<file path="src/rtl/col_req_latch.sv">
// Per-column event latch: each column buffers up to two events and requests
// service from a column arbiter; overflowing events are counted as drops.
module col_req_latch #(
    parameter int WIDTH     = 8,
    parameter int Y_WIDTH   = 3,
    parameter int CNT_WIDTH = 8
) (
    input  logic                 clk_i,
    input  logic                 reset_n_i,
    input  logic                 enable_i,
    input  logic [WIDTH-1:0]     event_i,
    input  logic [WIDTH-1:0]     gnt_i,
    output logic [WIDTH-1:0]     req_o,
    output logic                 evt_valid_o,
    output logic [Y_WIDTH-1:0]   evt_yadd_o,
    output logic                 drop_o,
    output logic [CNT_WIDTH-1:0] drop_cnt_o,
    output logic                 busy_o,
    output logic                 err_o
);

    localparam logic [1:0] ST_EMPTY    = 2'd0;
    localparam logic [1:0] ST_REQ      = 2'd1;
    localparam logic [1:0] ST_REQ_PEND = 2'd2;

    localparam int SUM_W = CNT_WIDTH + $clog2(WIDTH + 1) + 1;
    localparam logic [SUM_W-1:0] CNT_MAX = SUM_W'({CNT_WIDTH{1'b1}});

    logic [WIDTH-1:0][1:0]  state_reg;
    logic [WIDTH-1:0][1:0]  state_next;
    logic [WIDTH-1:0]       req_reg;
    logic [WIDTH-1:0]       req_next;
    logic [WIDTH-1:0]       consume;
    logic [WIDTH-1:0]       drop_vec;
    logic                   grant_ok;
    logic                   proto_err;
    logic                   evt_valid_reg;
    logic                   evt_valid_next;
    logic [Y_WIDTH-1:0]     evt_yadd_reg;
    logic [Y_WIDTH-1:0]     evt_yadd_next;
    logic                   drop_reg;
    logic                   drop_next;
    logic [CNT_WIDTH-1:0]   drop_cnt_reg;
    logic [CNT_WIDTH-1:0]   drop_cnt_next;
    logic [SUM_W-1:0]       drop_sum;
    logic                   busy_reg;
    logic                   busy_next;
    logic                   err_reg;
    logic                   err_next;

    // A malformed grant consumes nothing, even on columns that are requesting.
    assign grant_ok  = enable_i && $onehot(gnt_i);
    assign consume   = grant_ok ? (gnt_i & req_reg) : '0;
    assign proto_err = enable_i && (((gnt_i != '0) && !$onehot(gnt_i)) ||
                                    ((gnt_i & ~req_reg) != '0));

    generate
        for (genvar gi = 0; gi < WIDTH; gi++) begin : g_col
            always_comb begin
                state_next[gi] = state_reg[gi];
                drop_vec[gi]   = 1'b0;
                case (state_reg[gi])
                    ST_EMPTY: begin
                        if (event_i[gi]) state_next[gi] = ST_REQ;
                    end
                    ST_REQ: begin
                        if (consume[gi] && !event_i[gi]) state_next[gi] = ST_EMPTY;
                        else if (!consume[gi] && event_i[gi]) state_next[gi] = ST_REQ_PEND;
                    end
                    ST_REQ_PEND: begin
                        if (consume[gi] && !event_i[gi]) state_next[gi] = ST_REQ;
                        drop_vec[gi] = event_i[gi] && !consume[gi];
                    end
                    default: state_next[gi] = ST_EMPTY;
                endcase
            end
            assign req_next[gi] = (state_next[gi] != ST_EMPTY);
        end
    endgenerate

    always_comb begin
        evt_valid_next = (consume != '0);
        evt_yadd_next  = evt_yadd_reg;
        for (int k = 0; k < WIDTH; k++) begin
            if (consume[k]) evt_yadd_next = Y_WIDTH'(k);
        end
        drop_sum = SUM_W'(drop_cnt_reg);
        for (int k = 0; k < WIDTH; k++) begin
            drop_sum = drop_sum + SUM_W'(drop_vec[k]);
        end
        drop_cnt_next = (drop_sum > CNT_MAX) ? {CNT_WIDTH{1'b1}} : drop_sum[CNT_WIDTH-1:0];
        drop_next     = (drop_vec != '0);
        busy_next     = (req_next != '0);
        err_next      = err_reg || proto_err;
    end

    always_ff @(posedge clk_i) begin
        if (!reset_n_i) begin
            state_reg     <= '0;
            req_reg       <= '0;
            evt_valid_reg <= 1'b0;
            evt_yadd_reg  <= '0;
            drop_reg      <= 1'b0;
            drop_cnt_reg  <= '0;
            busy_reg      <= 1'b0;
            err_reg       <= 1'b0;
        end else begin
            state_reg     <= state_next;
            req_reg       <= req_next;
            evt_valid_reg <= evt_valid_next;
            evt_yadd_reg  <= evt_yadd_next;
            drop_reg      <= drop_next;
            drop_cnt_reg  <= drop_cnt_next;
            busy_reg      <= busy_next;
            err_reg       <= err_next;
        end
    end

    assign req_o       = req_reg;
    assign evt_valid_o = evt_valid_reg;
    assign evt_yadd_o  = evt_yadd_reg;
    assign drop_o      = drop_reg;
    assign drop_cnt_o  = drop_cnt_reg;
    assign busy_o      = busy_reg;
    assign err_o       = err_reg;

endmodule

</file>
<file path="config.mk">
export PLATFORM = asap7
export DESIGN_NAME = col_req_latch
export DESIGN_NICKNAME = d
export VERILOG_FILES = /design/src/rtl/col_req_latch.sv
export SDC_FILE = /design/constraint.sdc
export NUM_CORES = 1
export LEC_CHECK = 0
export ABC_CLOCK_PERIOD_IN_PS = 814
export BUFFER_PORTS_ARGS = -buffer_cell BUFx3_ASAP7_75t_R
export CAP_MARGIN = 30
export CORE_UTILIZATION = 45
export CORNER = TC
export CTS_BUF_LIST = BUFx4_ASAP7_75t_R BUFx8_ASAP7_75t_R
export DETAILED_ROUTE_END_ITERATION = 8
export GPL_ROUTABILITY_DRIVEN = 0
export PLACE_DENSITY = 0.7
export SKIP_LAST_GASP = 1
export SYNTH_ARGS = -nofsm -noshare
export SYNTH_HDL_FRONTEND = slang
export SYNTH_SLANG_ARGS = --single-unit
</file>
<file path="constraint.sdc">
# times in ps, capacitances in fF
create_clock -name clk_i -period 814 [get_ports clk_i]
set_input_delay 40.7 -clock clk_i [delete_from_list [all_inputs] [get_ports clk_i]]
set_output_delay 40.7 -clock clk_i [all_outputs]
set_load 2 [all_outputs]
</file>
==> results of run 1 <==
## synthesized netlist by cell type, drive strengths merged, types with 6 or more instances
| cell type | number | area (um^2) |
|---|---|---|
| INV | 61 | 2.67 |
| DFFHQN | 39 | 11.4 |
| OA21 | 35 | 3.57 |
| AND2 | 30 | 2.62 |
| AND3 | 25 | 2.20 |
| AO21 | 24 | 2.10 |
| OR3 | 17 | 1.49 |
| BUF | 15 | 1.27 |
| NOR2 | 14 | 1.22 |
| OR4 | 11 | 1.12 |
| NAND2 | 10 | 0.875 |
| AND4 | 9 | 0.919 |
| FA | 6 | 1.22 |
| XNOR2 | 6 | 0.991 |
## logic make-up (layout without fill, tap and decap cells)
| kind of cell | count (synthesis) | in the layout | synth area share |
|---|---|---|---|
| AOI/OAI and AO/OA | 93 | 93 | 0.263 |
| and+or+nand+nor | 130 | 130 | 0.287 |
| xor gates and xnor gates | 10 | 10 | 0.0390 |
| buffers and inverters | 76 | 124 | 0.0940 |
| DFF | 39 | 39 | 0.272 |
| adders and majority gates | 11 | 11 | 0.0449 |
## power breakdown
group / switching, mW / total [mW] / internal (mW)
clock network: 0.0200 / 0.0360 / 0.0160
logic: 0.0236 / 0.0482 / 0.0246
registers: 0.00391 / 0.0661 / 0.0622
## layer usage
| metal | GRT usage | wire [um] | vias up |
|---|---|---|---|
| M4 | 0.0248 | 74 | 28 |
| M3 | 0.161 | 429 | 152 |
| M5 | 0.0193 | 24 | 0 |
| M2 | 0.172 | 329 | 1740 |
| M6 | 0 | 0 | 0 |
| M1 | - | - | 1322 |
| M7 | 0 | 0 | - |
## worst max-delay path by stage
stage | slack [ps] | to | from
after floorplan | -12 | drop_cnt_o[5] | gnt_i[3]
after global placement | -11 | drop_cnt_o[5] | gnt_i[3]
after detailed placement | -22 | drop_cnt_o[5] | gnt_i[3]
after CTS | 43 | drop_cnt_o[5] | gnt_i[3]
after global routing | 13 | drop_cnt_o[5] | gnt_i[0]
final | 42 | drop_cnt_o[5] | gnt_i[3]
## final cells by class
class | count | area, um^2 | area share
multi-input cells | 244 | 27.0 | 0.553
clock inverters | 2 | 0.131 | 0.00269
clock buffers | 6 | 0.685 | 0.0140
well taps | 70 | 2.04 | 0.0418
inverters | 61 | 2.68 | 0.0550
flip-flops and latches | 39 | 11.4 | 0.233
repair buffers | 55 | 4.87 | 0.0998
## stage by stage
stage	hold WS [ps]	TNS (ps)	cell area [um^2]	setup WS, ps	util
after global routing	19.3	0	48.8	12.8	0.537
final	19.5	0	48.8	41.7	0.537
after floorplan	46.1	-11.9	42.4	-11.9	-
after global placement	52.2	-11.2	48.0	-11.2	0.528
after CTS	19.5	0	48.8	42.5	0.537
after detailed placement	53.5	-41.4	48.0	-22.4	0.528
## critical path: stages
cell,delay [ps]
BUFx3,16
XOR2x2,37
XOR2x2,30
OR4x2,55
NAND3x2,24
AND3x4,31
OR4x1,23
FAx1,59
FAx1,81
INVx1,20
FAx1,90
INVx1,20
FAx1,39
OR3x1,43
OR3x1,28
OA211x2,39
INVx2,12
FAx1,25
INVx1,17
AND5x2,40
OR3x1,21
AND3x1,24
==> flow_summary.yaml, run 1 <==
clocking:
  cts_resized: 0
  cts_root_buffer: "BUFx4"
  cts_htree_levels: 2
  cts_buffer_depth: 2
  clk_pin_slew_ps: 24
  clock-sinks: 39
  postCtsSetupBuffers: 0
  clk_latency_ps: 57
  cts_tree: "done"
  cts-buffers-inserted: 5
  ctsHoldBuffers: 0
yosys:
  syn_area_um2: 41.9
  synth_nets: 384
  yosys_warnings: 1
  synthArstFlopShare: 0
  yosysUniqueCellTypes: 36
  ys.flop_type: "DFFHQNx1"
  synth_seq_cells: 39
  synthCells: 359
  yosysSeqAreaShare: 0.272
  syn_avg_cell_area_um2: 0.117
worst_hold_path:
  min_path_type: "input port to register"
  holdPathEnd: "err_o"
  holdPathStages: 3
  min_from: "enable_i"
timing:
  fmax_mhz: 1290
  worst_slew_pin_slew_ps: 117
  fin_skew_ps: 3.24
  min_period_over_period: 0.949
  layout_min_cycle_time_ps: 772
  setup_viol: 0
  rsz0062_at_grt: "false"
  slew_headroom: 0.633
  finalMaxSlewViolations: 0
  hold_violations: 0
setup_path:
  r2r-start: "req_o[2]"
  path_class: "input port to register"
  worst_setup_path_end_kind: "register"
  ff2ff_path_depth: 19
  critPathRequiredTime_ps: 858
  arrival_ps: 816
  r2r-end: "drop_cnt_o[5]"
  worstSetupStartpointType: "input port"
  path_max_fanout: 6
  r2r_slack_ps: 66
global_route:
  grt_pass1_vias: 3080
  grt_pass1_wl_um: 1400
  grt_max_degree: 44
  overflow: 0
  grt.total_usage: 0.0778
finish:
  drive_gt1_frac: 0.413
  diodes: 0
  fin_nets: 431
  instances_no_fill: 477
  largest_reg_flops: 16
  layout_commonest_cell: "INVx1"
  syn2layout_area_growth_pct: 16.5
  nFillCells: 501
  final_cell_mix: "INVx1, BUFx3, DFFHQNx1, OA21x2, AND2x2"
power:
  ir_worst_vdd_mv: 0.818
  p_total_mw: 0.150
  power.density_mw_per_mm2: 3080
  power_leakage_nw: 45.4
drt:
  vias: 3242
  wl_per_cell_um: 1.80
  drt_iter0_markers: 50
  ant_nets: 0
  drt-vias-per-instance: 6.80
  drc: 0
  drt-total-wl_um: 857
  firstDrtPassIters: 3
placed_design:
  dp.cells: 469
  io_buffer_count: 41
  dp_hpwl_um: 670
floorplan:
  rows: 35
  die_area_um2: 136
  core_area_um2: 90.8
  initial_core_util: 0.461
  dieWidth_um: 11.6
  die_height_um: 11.6
  ioPinCount: 42
run:
  drv_cap: 0
outcome:
  status: "finished, final reports clean"
Power figures use the tool's default switching activity.
==> run 2: changes to the inputs <==
--- a/config.mk
+++ b/config.mk
@@ -13,7 +13,7 @@
 export CTS_BUF_LIST = BUFx4_ASAP7_75t_R BUFx8_ASAP7_75t_R
 export DETAILED_ROUTE_END_ITERATION = 8
 export GPL_ROUTABILITY_DRIVEN = 0
-export PLACE_DENSITY = 0.7
+export PLACE_DENSITY = 0.77
 export SKIP_LAST_GASP = 1
 export SYNTH_ARGS = -nofsm -noshare
 export SYNTH_HDL_FRONTEND = slang
==> run 2 against run 1 <==
  * Utilization decreased by 0.080 points
  * Combinational power about the same
  * Final area shrank 0.15%
  * Sequential share of layout area hardly changed
  * Wire length fell by 1.3%
  * First-iteration DRC count rose by 78%
  * Setup slack lost 2.8 ps
  * Sequential cell count did not move
  * Critical endpoint unchanged
  * Die area is the same
  * Total power down 1.4%
==> flow_summary.yaml, run 2 (same netlist as run 1, synthesis figures left out) <==
outcome:
  status: "finished, final reports clean"
setup_path:
  path_class: "input port to register"
  arrival_ps: 820
  worst_setup_path_end_kind: "register"
  r2r-end: "drop_cnt_o[5]"
  r2r_slack_ps: 62
  critPathRequiredTime_ps: 858
  path_max_fanout: 6
  ff2ff_path_depth: 19
  crit_path_end: "drop_cnt_o[5]"
  critPathLaunch: "gnt_i[3]"
  worstSetupStartpointType: "input port"
  r2r-start: "req_o[2]"
timing:
  finalMaxSlewViolations: 0
  slew_headroom: 0.627
  setup_viol: 0
  fmax_mhz: 1290
  hold_violations: 0
  fin_skew_ps: 3.58
  min_period_over_period: 0.952
  layout_min_cycle_time_ps: 775
  worst_slew_pin_slew_ps: 119
  rsz0062_at_grt: "false"
power:
  power_leakage_nw: 45.3
  power.density_mw_per_mm2: 3040
  ir_worst_vdd_mv: 0.927
  p_total_mw: 0.148
drt:
  ant_nets: 0
  drt_iter0_markers: 89
  firstDrtPassIters: 4
  drc: 0
  wl_per_cell_um: 1.77
  vias: 3283
  wl_m2_um: 318
  wl_m4_um: 77
  drt-vias-per-instance: 6.88
  drt-total-wl_um: 846
  wl_m3_um: 432
placed_design:
  io_buffer_count: 41
  dp_hpwl_um: 679
  dp.cells: 469
clocking:
  cts_buffer_depth: 2
  postCtsSetupBuffers: 0
  clk_latency_ps: 57
  clock-sinks: 39
  cts_resized: 0
  cts_htree_levels: 2
  cts_tree: "done"
  cts_root_buffer: "BUFx4"
  clk_pin_slew_ps: 26
  ctsHoldBuffers: 0
  cts-buffers-inserted: 5
finish:
  multi_input_area_um2: 27.0
  nFillCells: 511
  layout_commonest_cell: "INVx1"
  drive_gt1_frac: 0.413
  syn2layout_area_growth_pct: 16.3
  fin_nets: 431
  instances_no_fill: 477
  final_cell_mix: "INVx1, BUFx3, DFFHQNx1, OA21x2, AND2x2"
  largest_reg_flops: 16
  diodes: 0
  area.sequential_um2: 11.4
floorplan:
  ioPinCount: 42
  die_height_um: 11.6
  core_area_um2: 90.8
  initial_core_util: 0.461
  dieWidth_um: 11.6
  rows: 35
  die_area_um2: 136
global_route:
  grt_pass1_vias: 3125
  grt_pass1_wl_um: 1410
  overflow: 0
  grt.total_usage: 0.0775
  grt_max_degree: 44
run:
  drv_cap: 0
worst_hold_path:
  min_from: "enable_i"
  min_path_type: "input port to register"
[run 2: changes by cell type in the layout (fill, tap and decap cells not counted), sizes merged]
cell  before  now
BUF       61   60
INV       63   64
[run 2: final cells by class]
class,count,share of cell area
tap,70,0.0419
clock inverter,3,0.00479
multi-input combinational,244,0.554
inverter,61,0.0551
sequential,39,0.233
timing repair buffer,55,0.100
clock buffer,5,0.0105
[run 2: metrics by stage]
stage,hold WS [ps],utilization,setup TNS (ps),worst slack [ps],cell area [um^2]
after floorplan,46.1,-,-11.9,-11.9,42.4
after CTS,17.9,0.536,0,39.0,48.7
after detailed placement,54.1,0.528,-50.0,-24.6,48.0
after global routing,18.1,0.536,0,12.2,48.7
after global placement,52.4,0.528,-9.42,-9.42,48.0
final,17.7,0.536,0,38.8,48.7
[run 2: where the power goes]
part,switching (mW),internal (mW)
Clock,0.0212,0.0127
Sequential,0.00392,0.0622
Combinational,0.0237,0.0246
Total,0.0488,0.0994
[run 2: critical path, cell delays in order]
cell	delay (ps)
BUFx3	16
XOR2x2	37
XOR2x2	30
OR4x2	54
NAND3x2	24
AND3x4	30
OR4x1	23
FAx1	59
FAx1	81
INVx1	20
FAx1	91
INVx1	20
FAx1	40
OR3x1	44
OR3x1	28
OA211x2	39
INVx2	12
FAx1	25
INVx1	17
AND5x2	40
OR3x1	21
AND3x1	24
[run 2: worst min-delay path by stage]
| stage | end | cells after the start |
|---|---|---|
| final | err_o | 3 |
| after floorplan | state_reg[8] | 2 |
| after global routing | err_o | 3 |
| after detailed placement | drop_cnt_o[6] | 1 |
| after global placement | drop_cnt_o[6] | 1 |
| after CTS | err_o | 3 |
[run 2: metal layers]
layer | track usage | share of wire | vias to the layer above
M1 | - | - | 1321
M2 | 0.169 | 0.38 | 1752
M3 | 0.167 | 0.51 | 181
M4 | 0.0254 | 0.091 | 29
M5 | 0.0119 | 0.021 | 0
M6 | 0 | 0 | 0
M7 | 0 | 0 | -
==> run 3: changes to the inputs <==
--- a/config.mk
+++ b/config.mk
@@ -8,12 +8,14 @@
 export ABC_CLOCK_PERIOD_IN_PS = 814
 export BUFFER_PORTS_ARGS = -buffer_cell BUFx3_ASAP7_75t_R
 export CAP_MARGIN = 30
+export CORE_ASPECT_RATIO = 0.5
 export CORE_UTILIZATION = 45
 export CORNER = TC
 export CTS_BUF_LIST = BUFx4_ASAP7_75t_R BUFx8_ASAP7_75t_R
 export DETAILED_ROUTE_END_ITERATION = 8
 export GPL_ROUTABILITY_DRIVEN = 0
 export PLACE_DENSITY = 0.77
+export RECOVER_POWER = 25
 export SKIP_LAST_GASP = 1
 export SYNTH_ARGS = -nofsm -noshare
 export SYNTH_HDL_FRONTEND = slang
==> run 3 against run 2 <==
  * Global-route usage is 0.059 points lower
  * Sequential share of layout area rose by 0.25 points
  * First-iteration DRC count decreased by 27%
  * Worst hold slack improved by 2.3 ps
  * Sequential cell count unchanged
  * Die area grew 1.7%
  * Count of clock-buffer cells in the layout grew 3
  * Sequential power barely moved
==> flow_summary.yaml, run 3 (same netlist as run 1, synthesis figures left out) <==
global_route:
  grt.total_usage: 0.0769
  grt_pass1_vias: 3101
  overflow: 0
  grt_max_degree: 44
  grt_pass1_wl_um: 1380
setup_path:
  r2r_slack_ps: 73
  worstSetupStartpointType: "input port"
  path_class: "input port to register"
  critPathRequiredTime_ps: 858
  path_max_fanout: 6
  worst_setup_path_end_kind: "register"
  arrival_ps: 816
floorplan:
  rows: 24
  core_area_um2: 88.2
  dieWidth_um: 15.6
  ioPinCount: 42
  die_height_um: 8.82
  die_area_um2: 138
  initial_core_util: 0.475
timing:
  setup_viol: 0
  rsz0062_at_grt: "false"
  layout_min_cycle_time_ps: 771
  fmax_mhz: 1300
  worst_slew_pin_slew_ps: 109
  slew_headroom: 0.658
  finalMaxSlewViolations: 0
  min_period_over_period: 0.948
  hold_violations: 0
  fin_skew_ps: 3.56
drt:
  drt_iter0_markers: 65
  wl_per_cell_um: 1.84
  drt-vias-per-instance: 7.23
  vias: 3303
  ant_nets: 0
  drt-total-wl_um: 840
  firstDrtPassIters: 4
  drc: 0
clocking:
  ctsHoldBuffers: 0
  cts_tree: "done"
  cts_root_buffer: "BUFx4"
  clk_latency_ps: 57
  clock-sinks: 39
  clk_pin_slew_ps: 24
  cts_htree_levels: 2
  cts_buffer_depth: 2
  cts-buffers-inserted: 5
outcome:
  status: "finished, final reports clean"
placed_design:
  dp.cells: 448
  io_buffer_count: 41
  dp_hpwl_um: 650
finish:
  fin_nets: 433
  drive_gt1_frac: 0.416
  final_cell_mix: "INVx1, BUFx3, DFFHQNx1, OA21x2, AND2x2"
  layout_commonest_cell: "INVx1"
  largest_reg_flops: 16
  instances_no_fill: 457
  diodes: 0
  final_core_util: 0.546
  syn2layout_area_growth_pct: 15.1
run:
  drv_cap: 0
power:
  ir_worst_vdd_mv: 1.02
  power.density_mw_per_mm2: 3210
  power_leakage_nw: 45.0
worst_hold_path:
  min_path_type: "input port to register"
## run 3: changes by cell type in the layout (fill, tap and decap cells not counted), sizes merged
| cell | previous run | this run |
|---|---|---|
| BUF | 60 | 65 |
| INV | 64 | 61 |
## run 3: final cells by class
type                       instances  area (um^2)
clock buffer                       8        0.962
multi-input combinational        244         27.0
timing repair buffer              57         4.77
fill                             491         40.0
inverter                          61         2.68
tap                               48         1.40
sequential                        39         11.4
## run 3: path summary, 6_finish.rpt
path	startpoint	to	cells after the start
worst max-delay path	gnt_i[3]	drop_cnt_o[5]	22
worst min-delay path	enable_i	err_o	3
worst max register to register	req_o[2]	drop_cnt_o[5]	19
worst min register to register	drop_cnt_o[7]	drop_cnt_o[6]	1
## run 3: metrics by stage
stage	setup TNS [ps]	cell area, um^2	hold WS [ps]	setup slack, ps	total power [mW]
finish	0	48.2	20.1	42.7	0.155
global route	0	48.2	18.1	11.0	0.159
CTS	0	48.3	19.3	26.6	0.156
detailed placement	-124	47.4	53.1	-37.0	0.116
global placement	-41.1	47.4	51.9	-22.0	0.116
floorplan	-11.9	42.4	46.1	-11.9	0.105
## run 3: report_power, final
group | leakage [nW] | internal (mW) | total [mW] | switching, mW
Clock | 1.19 | 0.0215 | 0.0408 | 0.0194
Combinational | 35.1 | 0.0240 | 0.0476 | 0.0236
Sequential | 8.74 | 0.0622 | 0.0661 | 0.00389
## run 3: critical path, stage by stage
cell and delay, ps:
BUFx3 19, XOR2x2 39, XOR2x2 30, OR4x2 54
NAND3x2 24, AND3x4 31, OR4x1 24, FAx1 61
FAx1 84, INVx1 19, FAx1 78, INVx1 20
FAx1 40, OR3x1 44, OR3x1 29, OA211x2 40
INVx2 12, FAx1 24, INVx1 17, AND5x2 41
OR3x1 21, AND3x1 24
## run 3: what timing repair did
item / in CTS / in global routing
endpoints found under the setup margin: 0 / 1
resized for setup: 0 / 0
setup buffers: 0 / 1
## run 3: metal layers
| metal | track usage | wire (um) |
|---|---|---|
| M7 | 0 | 0 |
| M3 | 0.136 | 366 |
| M5 | 0.0226 | 24 |
| M4 | 0.0257 | 84 |
| M6 | 0 | 0 |
| M2 | 0.190 | 364 |
